File: src/rtl/uart_pkg.sv
// Shared UART definitions: receiver/transmitter state encodings, baud-rate
// derivation helpers and the 3-sample majority vote.
package uart_pkg;

    typedef enum logic [2:0] {
        ST_IDLE      = 3'd0,
        ST_START     = 3'd1,
        ST_DATA      = 3'd2,
        ST_STOP      = 3'd3,
        ST_WAIT_IDLE = 3'd4
    } uart_state_t;

    // Wide enough for CLOCKS_PER_BAUD = 1666 and a few slower baud rates.
    localparam int CNT_W = 13;

    function automatic int clocks_per_baud(input int clk_hz, input int baud);
        return clk_hz / baud;
    endfunction

    function automatic int half_baud(input int clk_hz, input int baud);
        return clocks_per_baud(clk_hz, baud) / 2;
    endfunction

    function automatic logic majority3(input logic [2:0] v);
        return (v[0] & v[1]) | (v[0] & v[2]) | (v[1] & v[2]);
    endfunction

endpackage

File: src/rtl/uart_rx_sync.sv
// Two-flop synchronizer for the serial line plus a two-deep history so each
// bit decision is a majority over three consecutive synchronized samples.
module uart_rx_sync
    import uart_pkg::*;
(
    input  logic i_clk,
    input  logic i_rst_n,
    input  logic i_rx,
    output logic rxs,
    output logic rx_maj
);

    logic       meta;
    logic [1:0] hist;

    // Everything resets to 1 so a reset looks like an idle line, not a start bit.
    always_ff @(posedge i_clk) begin
        if (!i_rst_n) begin
            meta <= 1'b1;
            rxs  <= 1'b1;
            hist <= 2'b11;
        end else begin
            meta <= i_rx;
            rxs  <= meta;
            hist <= {hist[0], rxs};
        end
    end

    assign rx_maj = majority3({hist, rxs});

endmodule

File: src/rtl/uart_rx.sv
// 8N1 UART receiver: start detection on the synchronized line, mid-bit
// majority sampling, one-cycle o_valid / o_frame_err strobes.
module uart_rx
    import uart_pkg::*;
#(
    parameter int BAUD        = 9_600,
    parameter int INPUT_CLOCK = 16_000_000
) (
    input  logic       i_clk,
    input  logic       i_rst_n,
    input  logic       i_rx,
    output logic [7:0] o_data,
    output logic       o_valid,
    output logic       o_frame_err,
    output logic       o_busy
);

    localparam int CLOCKS_PER_BAUD = clocks_per_baud(INPUT_CLOCK, BAUD);
    localparam int HALF_BAUD       = half_baud(INPUT_CLOCK, BAUD);

    localparam logic [CNT_W-1:0] CPB_C  = CNT_W'(CLOCKS_PER_BAUD);
    localparam logic [CNT_W-1:0] HALF_C = CNT_W'(HALF_BAUD);

    logic rxs;
    logic rx_maj;

    uart_rx_sync u_sync (
        .i_clk   (i_clk),
        .i_rst_n (i_rst_n),
        .i_rx    (i_rx),
        .rxs     (rxs),
        .rx_maj  (rx_maj)
    );

    uart_state_t      state,   state_n;
    logic [CNT_W-1:0] counter, counter_n;
    logic [2:0]       bit_idx, bit_idx_n;
    logic [7:0]       shreg,   shreg_n;
    logic [7:0]       data_n;
    logic             valid_n;
    logic             ferr_n;

    always_ff @(posedge i_clk) begin
        if (!i_rst_n) begin
            state       <= ST_IDLE;
            counter     <= '0;
            bit_idx     <= '0;
            shreg       <= '0;
            o_data      <= '0;
            o_valid     <= 1'b0;
            o_frame_err <= 1'b0;
        end else begin
            state       <= state_n;
            counter     <= counter_n;
            bit_idx     <= bit_idx_n;
            shreg       <= shreg_n;
            o_data      <= data_n;
            o_valid     <= valid_n;
            o_frame_err <= ferr_n;
        end
    end

    always_comb begin
        state_n   = state;
        counter_n = counter;
        bit_idx_n = bit_idx;
        shreg_n   = shreg;
        data_n    = o_data;
        valid_n   = 1'b0;
        ferr_n    = 1'b0;

        case (state)
            ST_IDLE: begin
                counter_n = '0;
                if (!rxs) begin
                    state_n   = ST_START;
                    counter_n = CNT_W'(1);
                end
            end

            // Re-check the start bit at its centre so a short glitch is ignored.
            ST_START: begin
                counter_n = counter + 1'b1;
                if (counter == HALF_C) begin
                    if (rx_maj) begin
                        state_n   = ST_IDLE;
                        counter_n = '0;
                    end else begin
                        state_n   = ST_DATA;
                        counter_n = CNT_W'(1);
                        bit_idx_n = '0;
                    end
                end
            end

            ST_DATA: begin
                counter_n = counter + 1'b1;
                if (counter == CPB_C) begin
                    shreg_n   = {rx_maj, shreg[7:1]};
                    counter_n = CNT_W'(1);
                    bit_idx_n = bit_idx + 3'd1;
                    if (bit_idx == 3'd7) begin
                        state_n = ST_STOP;
                    end
                end
            end

            // Returning to IDLE right at the stop sample lets a back-to-back
            // start edge be seen on the very next cycle.
            ST_STOP: begin
                counter_n = counter + 1'b1;
                if (counter == CPB_C) begin
                    counter_n = '0;
                    if (rx_maj) begin
                        data_n  = shreg;
                        valid_n = 1'b1;
                        state_n = ST_IDLE;
                    end else begin
                        ferr_n  = 1'b1;
                        state_n = ST_WAIT_IDLE;
                    end
                end
            end

            ST_WAIT_IDLE: begin
                counter_n = '0;
                if (rxs) begin
                    state_n = ST_IDLE;
                end
            end

            default: begin
                state_n   = ST_IDLE;
                counter_n = '0;
            end
        endcase
    end

    assign o_busy = (state != ST_IDLE);

endmodule

File: config.mk
export PLATFORM = ihp-sg13g2
export DESIGN_NAME = uart_rx
export DESIGN_NICKNAME = d
export VERILOG_FILES = /design/src/rtl/uart_pkg.sv /design/src/rtl/uart_rx_sync.sv /design/src/rtl/uart_rx.sv
export SDC_FILE = /design/constraint.sdc
export NUM_CORES = 1
export LEC_CHECK = 0
export ABC_AREA = 1
export BUFFER_PORTS_ARGS = -buffer_cell sg13g2_buf_2
export CAP_MARGIN = 20
export CORE_UTILIZATION = 53
export CTS_CLUSTER_DIAMETER = 150
export DETAILED_ROUTE_END_ITERATION = 6
export HOLD_SLACK_MARGIN = 0.05
export PLACE_DENSITY = 0.88
export SYNTH_ARGS = -nofsm -noshare
export SYNTH_HDL_FRONTEND = slang
export SYNTH_HIERARCHICAL = 1
export SYNTH_SLANG_ARGS = --single-unit
File: constraint.sdc
create_clock -name i_clk -period 1.25 [get_ports i_clk]
set_input_delay 0.1875 -clock i_clk [delete_from_list [all_inputs] [get_ports i_clk]]
set_output_delay 0.1875 -clock i_clk [all_outputs]
set_load 0.005 [all_outputs]
==> impl_metrics.py, run 1 <==
metrics = {
    "run_status": {
        "outcome": "complete, but fails checks",
        "violations": "negative setup slack",
    },
    "critical_path": {
        "crit_fanout": 4,
        "critPathSlowestCell": "dfrbpq_2",
        "crit_arrival_ns": 1.38,
        "r2r-start": "counter[1]",
        "slowest_delay_ns": 0.19,
        "r2r-end": "counter[12]",
        "reg2reg_slack_ns": -0.03,
        "crit_path_start_kind": "register",
        "setup.worst_path.class": "register to register",
        "cp-end-kind": "register",
        "path_cells": "nand3_1 -> nor3_2 -> nand4_1 -> nor3_2 -> nand3_1 -> nand2_1 -> nor2b_2",
        "rr_worst_depth": 7,
        "cp.required_ns": 1.35,
        "endpoint": "counter[12]",
        "crit_start": "counter[1]",
    },
    "clock_tree": {
        "cts_buffer_depth": 2,
        "cts_root_buffer": "buf_4",
        "clk_latency_ns": 0.23,
        "htreeDepth": 3,
        "clk_transition_reported_paths_ns": 0.04,
        "cts_tree": "done",
        "numCtsBuffers": 9,
        "clkSinkCount": 41,
    },
    "floorplanning": {
        "die_area_um2": 13580,
        "core_area_um2": 6439,
        "chipWidth_um": 116.5,
        "num_tap_cells": 0,
        "die-height_um": 116.5,
        "initial_core_util_pct": 54.72,
        "num_io_pins": 14,
        "rows": 21,
    },
    "synth": {
        "synth.area.top_cells": "dfrbpq_1, a21oi_1, inv_1",
        "synth-main-ff-cell": "dfrbpq_1",
        "synth-seq-area-share_pct": 57.00,
        "ys_ff_latch": 41,
        "ys_warn_count": 4,
        "synth.avg_cell_area_um2": 15.73,
        "synth.largest_area_cell": "dfrbpq_1",
        "synth_commonest_cells": "dfrbpq_1, inv_1, a21oi_1, nor2_1, o21ai_1",
        "yosysUniqueCellTypes": 26,
        "synth_most_common_cell": "dfrbpq_1",
        "syn_inst": 224,
        "syn_area_um2": 3524,
        "yosysTopAreaCellShare_pct": 57.00,
    },
    "timing": {
        "drv_fanout": 0,
        "timing_hold_violations_final": 0,
        "finalClockSkew_ns": 0.006499,
        "setup_viol": 2,
        "fmaxAchievable_ghz": 0.7820,
        "maxSlewHeadroom_pct": 91.85,
        "worst_pin_slew_ns": 0.2043,
        "fin_tns_setup_ns": -0.04520,
        "grt_setup_unrepaired": "true",
        "period_share_pct": 102.3,
        "timing.final.crit_period_ns": 1.279,
        "hold_ws_ns": 0.1181,
        "maxSlewViolCount": 0,
        "setup_ws_ns": -0.02881,
    },
    "global_routing": {
        "groute.usage.overall_pct": 5.919,
        "gr-total-overflow": 0,
        "grt_max_degree": 9,
        "first_global_vias": 1602,
        "grt_pass1_wl_um": 9158,
        "antenna_found_initial": 0,
    },
    "layout": {
        "fin_util_pct": 68.47,
        "area_growth_pct": 25.13,
        "fillCellCount": 295,
        "drive_above_1_share_pct": 18.75,
        "n_antenna_cell": 0,
        "seq_area_um2": 2023,
        "multi_input_area_um2": 1299,
        "fin_nets": 318,
    },
    "drt": {
        "firstDrtPassIters": 4,
        "first_iter_violations": 142,
        "ant_nets": 0,
        "viasPerCell": 5.231,
        "wl_um": 5809,
        "drc": 0,
        "vias": 1674,
        "wl_per_cell_um": 18.15,
    },
    "power": {
        "power_density_nw_per_um2": 667.5,
        "fin_total_pwr_mw": 2.943,
        "irDropWorstVdd_mv": 7.364,
        "power.leakage_nw": 151.0,
    },
    "placement": {
        "hpwl_um": 4107,
        "portBuffers": 13,
        "pre_cts_slack_ns": -0.01876,
        "gp_congestion": 0.4411,
    },
    "hold_path": {
        "hold_class": "input pin to register",
    },
    "run": {
        "drv_cap": 0,
    },
}
layout by cell type (no fill, tap or decap), drive strengths merged:
cell type	n
nor4	2
nand2b	5
nand2	21
nor2b	5
tiehi	41
nand3	9
and2	1
inv	45
dfrbpq	41
xnor2	3
nor3	15
a21oi	28
nand3b	1
o21ai	20
nand4	3
buf	55
nor2	24
a21o	1
what timing repair did:
action | 4_1_cts | 5_1_grt
setup buffers | 0 | 17
pin swaps | 0 | 12
gates resized for setup | 3 | 27
hold buffers | 0 | 0
endpoints found under the setup margin | 6 | 27
metrics by stage:
step                instances  cell area (um2)
floorplan                 263             3807
global placement          288             4004
detailed placement        288             4004
CTS                       304             4189
global route              320             4409
finish                    320             4409
kinds of logic after synthesis:
family,Yosys count,synth area share (%)
compound gates,49,12.87
buf+inv,43,7.467
other cells,2,0.4119
flops,41,57.00
simple gates,86,21.01
xor+xnor,3,1.236
how the worst min path moves through the flow:
stage	cells past startpoint	end	start	slack, ns
after global routing	2	u_sync/meta	i_rx	0.1
after CTS	2	u_sync/meta	i_rx	0.11
after detailed placement	1	u_sync/rxs	u_sync/meta	0.26
after floorplan	1	u_sync/rxs	u_sync/meta	0.25
final	2	u_sync/meta	i_rx	0.12
after global placement	1	u_sync/rxs	u_sync/meta	0.26
power by group:
| group | internal [mW] | total [mW] | switching [mW] |
|---|---|---|---|
| logic | 0.171 | 0.487 | 0.315 |
| clock network | 0.281 | 0.582 | 0.301 |
| registers | 1.85 | 1.87 | 0.0285 |
| total | 2.30 | 2.94 | 0.645 |
metal layers:
metal   part of all wire [%]  wire length (um)  GRT usage [%]  up-vias
Metal1                     -                 -              -      903
Metal2                    59              3412          17.22      731
Metal3                    37              2163          7.617       40
Metal4                   4.0               234         0.2105        0
Metal5                     0                 0              0        -
state kept, by name, indices dropped and copies added (netlist names):
| signal | cells |
|---|---|
| counter | 13 |
| o_data | 8 |
| shreg | 8 |
| bit_idx | 3 |
| state | 3 |
| u_sync/hist | 2 |
| o_frame_err | 1 |
| o_valid | 1 |
| u_sync/meta | 1 |
| u_sync/rxs | 1 |
critical path: cells and delay by family (launching register included):
family           cells  cell delay (ns)
and+or+nand+nor      7             0.96
DFF                  1             0.19
area by class of cell:
cell class | count | area share [%]
Inverter | 38 | 4.815
Clock inverter | 7 | 0.8642
Tie cell | 41 | 6.749
Timing Repair Buffer | 46 | 9.259
Sequential cell | 41 | 45.88
Multi-Input combinational cell | 138 | 29.46
Clock buffer | 9 | 2.963
Note: power is estimated with default switching activity, not from simulation.
==> run 2: changes to the inputs <==
Settings changed: CORE_UTILIZATION 53 to 63, CTS_CLUSTER_DIAMETER 150 to 200, PLACE_DENSITY 0.88 to 0.95.
Clock period 1.25 ns to 1.5 ns, I/O delays scaled along.
==> run 2 against run 1 <==
Compared with the run above:
- the flow now finishes without violations
- maximum frequency is 4.6% lower
- critical path depth unchanged
- non-clock buffer count fell by 24
- final area shrank 6.7%
- combinational power is 32% lower
- critical endpoint is now o_data[2]
- clock power down 16%
- critical path type unchanged
- count of clock-buffer cells in the layout stayed put
==> impl_metrics.py, run 2 (same netlist as run 1, synthesis figures left out) <==
metrics = {
    "timing": {
        "fin_tns_setup_ns": 0,
        "period_share_pct": 89.34,
        "grt_setup_unrepaired": "false",
        "setup_viol": 0,
        "timing.final.crit_period_ns": 1.340,
        "maxSlewHeadroom_pct": 90.41,
        "hold_ws_ns": 0.1608,
        "maxSlewViolCount": 0,
        "drv_fanout": 0,
        "worst_pin_slew_ns": 0.2404,
        "finalClockSkew_ns": 0.006995,
        "timing_hold_violations_final": 0,
        "fmaxAchievable_ghz": 0.7462,
    },
    "drt": {
        "vias": 1552,
        "wl_um": 5332,
        "viasPerCell": 5.243,
        "firstDrtPassIters": 4,
        "first_iter_violations": 133,
        "drc": 0,
        "ant_nets": 0,
        "wl_per_cell_um": 18.01,
    },
    "critical_path": {
        "cp-end-kind": "register",
        "crit_path_start_kind": "register",
        "cp.required_ns": 1.60,
        "setup.worst_path.class": "register to register",
        "crit_fanout": 8,
        "crit_arrival_ns": 1.44,
    },
    "global_routing": {
        "use_metal4_pct": 0,
        "grt_pass1_wl_um": 9000,
        "grtUsagemetal3_pct": 8.905,
        "groute.usage.overall_pct": 6.669,
        "grt_max_degree": 9,
        "grtUsagemetal2_pct": 19.18,
        "antenna_found_initial": 0,
        "first_global_vias": 1554,
        "grt.busiest_layer": "Metal2",
        "gr-total-overflow": 0,
    },
    "layout": {
        "reg_top3": "counter x13, o_data x8, shreg x8",
        "area_growth_pct": 16.79,
        "n_antenna_cell": 0,
        "final_cell_mix": "inv_1, dfrbpq_1, tiehi",
        "drive_above_1_share_pct": 10.47,
        "final_common_cell": "inv_1",
        "largest_reg_flops": 13,
        "regMostFlops": "counter",
        "fin_nets": 294,
    },
    "clock_tree": {
        "cts_tree": "done",
        "clk_transition_reported_paths_ns": 0.05,
        "numCtsBuffers": 9,
        "clkSinkCount": 41,
        "clk_latency_ns": 0.22,
        "cts_root_buffer": "buf_4",
        "htreeDepth": 3,
        "cts_buffer_depth": 2,
    },
    "placement": {
        "hpwl_um": 4010,
        "portBuffers": 13,
        "gp_congestion": 0.4477,
    },
    "floorplanning": {
        "die_area_um2": 12050,
        "num_tap_cells": 0,
        "die-height_um": 109.8,
        "chipWidth_um": 109.8,
        "num_io_pins": 14,
        "rows": 19,
        "initial_core_util_pct": 65.94,
        "core_area_um2": 5343,
    },
    "power": {
        "irDropWorstVdd_mv": 5.752,
        "pwr-share-seq_pct": 65.7,
        "switching_share_pct": 20.95,
        "internal-power_mw": 1.884,
        "p_sw_mw": 0.4993,
        "power_density_nw_per_um2": 579.3,
        "power.leakage_nw": 96.21,
        "power.share.combinational_pct": 13.8,
        "p_clk_share_pct": 20.5,
    },
    "run": {
        "drv_cap": 0,
    },
    "hold_path": {
        "hold_class": "input pin to register",
    },
    "run_status": {
        "outcome": "finished, final reports clean",
    },
}
[run 2: power by group through the flow]
stage                     Sequential, mW  Combinational (mW)  Clock (mW)
after detailed placement            1.58               0.322           0
after CTS                           1.57               0.325       0.501
after global placement              1.58               0.315           0
final                               1.57               0.329       0.489
after global routing                1.57               0.380       0.540
after floorplan                     1.58               0.249           0
[run 2: final cells by class]
cell class	count	area, um2
sequential	41	2009
multi-input combinational	138	1248
timing repair buffer	22	183.3
clock inverter	7	38.10
clock buffer	9	130.6
fill	224	1228
inverter	38	208.7
tie	41	297.6
[run 2: per-stage QoR]
step           cells  utilization (%)  total power [mW]  setup WS, ns  cell area [um2]
6_report         296            77.01             2.384        0.1599             4115
5_1_grt          296            77.01             2.490       0.03181             4115
4_1_cts          295            76.67             2.392        0.1262             4097
3_5_place_dp     279            73.51             1.907        0.1495             3928
3_3_place_gp     279            73.51             1.897        0.1924             3928
2_1_floorplan    263                -             1.825        0.3265             3807
[run 2: worst paths after layout]
check	start	endpoint	slack, ns	cells after the start
hold reg to reg	u_sync/meta	u_sync/rxs	0.27	1
setup / recovery	counter[0]	o_data[2]	0.16	7
hold / removal	i_rx	u_sync/meta	0.16	2
setup reg to reg	counter[0]	o_data[2]	0.16	7
[run 2: critical path: stages (launching register included)]
cell      delay, ns
dfrbpq_1       0.21
inv_1          0.07
nand2_1        0.09
nor4_1         0.23
nand4_1        0.21
buf_1          0.18
buf_1          0.13
a21oi_1        0.10
[run 2: per-layer routing]
metal	wire, um	up-vias	part of all wire, %
Metal1	-	851	-
Metal2	3037	663	57
Metal4	152	0	2.9
Metal5	0	-	0
Metal3	2142	38	40
[run 2: what timing repair did]
item                                    4_1_cts  5_1_grt
hold buffers                                  0        0
setup buffers                                 0        1
endpoints found under the setup margin        0        3
gates resized for setup                       0        1
==> run 3: changes to the inputs <==
Settings changed: ABC_AREA 1 to not set, CORE_UTILIZATION 63 to 64.
==> run 3 against run 2 <==
Compared with the run above:
- first-iteration DRC count down 51%
- global-route usage up 0.44 points
- maximum frequency down 0.65%
- combinational power down 87%
- synthesized cell count down 0.45%
- sequential power down 6%
- flip-flop and latch count unchanged
- final area up 9.9%
- utilization down 0.067 points
- via count up 7.0%
- setup slack worse by 0.0087 ns
- critical path type unchanged
- largest cell class unchanged
==> impl_metrics.py, run 3 <==
metrics = {
    "run_status": {
        "outcome": "finished, final reports clean",
    },
    "drt": {
        "first_iter_violations": 65,
        "ant_nets": 0,
        "wl_per_cell_um": 19.91,
        "vias": 1661,
        "wl_um": 5974,
        "drc": 0,
        "viasPerCell": 5.537,
        "firstDrtPassIters": 4,
    },
    "critical_path": {
        "r2r-start": "counter[0]",
        "cp_num_buf_inv": 1,
        "path_cells": "nand2b_1 -> or3_1 -> nor4_2 -> buf_1 -> nand2b_1 -> a21oi_2",
        "crit_start": "counter[0]",
        "setup.worst_path.class": "register to register",
        "crit_arrival_ns": 1.45,
        "reg2reg_slack_ns": 0.15,
        "crit_path_start_kind": "register",
        "crit_fanout": 7,
        "endpoint": "o_data[3]",
        "critPathSlowestCell": "or3_1",
        "crit_family": "simple AND/OR/NAND/NOR gates",
        "cp_num_cells": 6,
        "r2r-end": "o_data[3]",
        "cp_common_cell": "nand2b_1",
        "rr_worst_depth": 6,
        "cp-end-kind": "register",
        "cp.required_ns": 1.60,
        "slowest_delay_ns": 0.24,
    },
    "timing": {
        "maxSlewViolCount": 0,
        "worst_pin_slew_ns": 0.3166,
        "grt_setup_unrepaired": "false",
        "maxSlewHeadroom_pct": 87.37,
        "finalClockSkew_ns": 0.004105,
        "fmaxAchievable_ghz": 0.7414,
        "period_share_pct": 89.92,
        "setup_ws_ns": 0.1511,
        "timing.final.crit_period_ns": 1.349,
        "setup_viol": 0,
        "drv_fanout": 0,
        "hold_ws_ns": 0.1539,
        "fin_tns_setup_ns": 0,
        "timing_hold_violations_final": 0,
    },
    "global_routing": {
        "grt_pass1_wl_um": 10090,
        "groute.usage.overall_pct": 7.111,
        "grt_max_degree": 9,
        "first_global_vias": 1744,
        "gr-total-overflow": 0,
        "antenna_found_initial": 0,
    },
    "clock_tree": {
        "clk_transition_reported_paths_ns": 0.04,
        "cts_tree": "done",
        "cts_root_buffer": "buf_4",
        "clk_latency_ns": 0.23,
        "cts_setup_buffers": 0,
        "clkSinkCount": 41,
        "numCtsBuffers": 9,
        "htreeDepth": 3,
        "cts_buffer_depth": 2,
    },
    "hold_path": {
        "holdPathStages": 2,
        "hold_class": "input pin to register",
    },
    "layout": {
        "reg_top3": "counter x13, o_data x8, shreg x8",
        "largest_reg_flops": 13,
        "regMostFlops": "counter",
        "final_cell_mix": "dfrbpq_1, tiehi, nand2b_1",
        "fillCellCount": 244,
        "fin_nets": 298,
        "n_antenna_cell": 0,
        "area_growth_pct": 15.68,
        "drive_above_1_share_pct": 21.00,
        "fin_util_pct": 76.94,
    },
    "floorplanning": {
        "die_area_um2": 12810,
        "die-height_um": 113.2,
        "num_tap_cells": 0,
        "core_area_um2": 5879,
        "initial_core_util_pct": 66.51,
        "chipWidth_um": 113.2,
        "num_io_pins": 14,
        "rows": 20,
    },
    "placement": {
        "hpwl_um": 4599,
        "portBuffers": 13,
        "pre_cts_slack_ns": 0.1559,
        "gp_congestion": 0.4675,
    },
    "synth": {
        "yosysTopAreaCellShare_pct": 51.37,
        "synth.largest_area_cell": "dfrbpq_1",
        "ys_ff_latch": 41,
        "syn_inst": 223,
        "synth-main-ff-cell": "dfrbpq_1",
        "synth_commonest_cells": "dfrbpq_1, nand2b_1, nor2_1, a21oi_2, nand2_2",
        "synth.avg_cell_area_um2": 17.53,
        "synth-seq-area-share_pct": 51.37,
        "syn_area_um2": 3910,
        "synth_most_common_cell": "dfrbpq_1",
        "ys_warn_count": 4,
        "yosysUniqueCellTypes": 33,
        "synth.area.top_cells": "dfrbpq_1, nand2b_1, a21oi_2",
    },
    "power": {
        "power.leakage_nw": 107.9,
        "power_density_nw_per_um2": 442.5,
        "fin_total_pwr_mw": 2.001,
        "irDropWorstVdd_mv": 4.186,
    },
    "run": {
        "drv_cap": 0,
    },
}
-- run 3: metal layers --
layer | wire length (um) | GRT usage [%]
Metal2 | 3230 | 18.17
Metal3 | 2521 | 10.86
Metal4 | 219 | 0.3407
Metal5 | 2 | 0
-- run 3: power by group --
group          total, mW  internal (mW)  switching (mW)
combinational     0.0416         0.0110          0.0306
clock              0.487          0.234           0.253
sequential          1.47           1.47         0.00390
-- run 3: stage by stage --
| step | area, um2 | instances |
|---|---|---|
| after floorplan | 4193 | 262 |
| after global placement | 4344 | 284 |
| after detailed placement | 4344 | 284 |
| after CTS | 4512 | 300 |
| after global routing | 4523 | 300 |
| final | 4523 | 300 |
-- run 3: cells by family (layout without fill, tap and decap cells) --
kind of cell	after synthesis	in the layout	synth area share [%]
xor+xnor	11	11	4.084
mux	1	1	0.4640
other cells	2	41	0.3712
buf+inv	15	53	3.295
flops	41	41	51.37
compound gates	31	31	10.07
simple gates	122	122	30.35
-- run 3: area by class of cell --
type | count | area (um2) | share of cell area [%]
sequential | 41 | 2009 | 44.40
multi-input combinational | 165 | 1769 | 39.11
tie | 41 | 297.6 | 6.578
timing repair buffer | 29 | 235.9 | 5.215
clock buffer | 9 | 130.6 | 2.888
inverter | 8 | 43.55 | 0.9627
clock inverter | 7 | 38.10 | 0.8424
-- run 3: how the worst min path moves through the flow --
stage,start,endpoint,slack [ns]
6_report,i_rx,u_sync/meta,0.15
4_1_cts,i_rx,u_sync/meta,0.15
3_5_place_dp,u_sync/meta,u_sync/rxs,0.28
2_1_floorplan,u_sync/meta,u_sync/rxs,0.25
3_3_place_gp,u_sync/meta,u_sync/rxs,0.26
5_1_grt,i_rx,u_sync/meta,0.15
-- run 3: repair_timing --
action,in CTS,in global routing
endpoints found under the setup margin,0,1
endpoints found under the hold margin,0,0
resized for setup,0,1
hold buffers,0,0
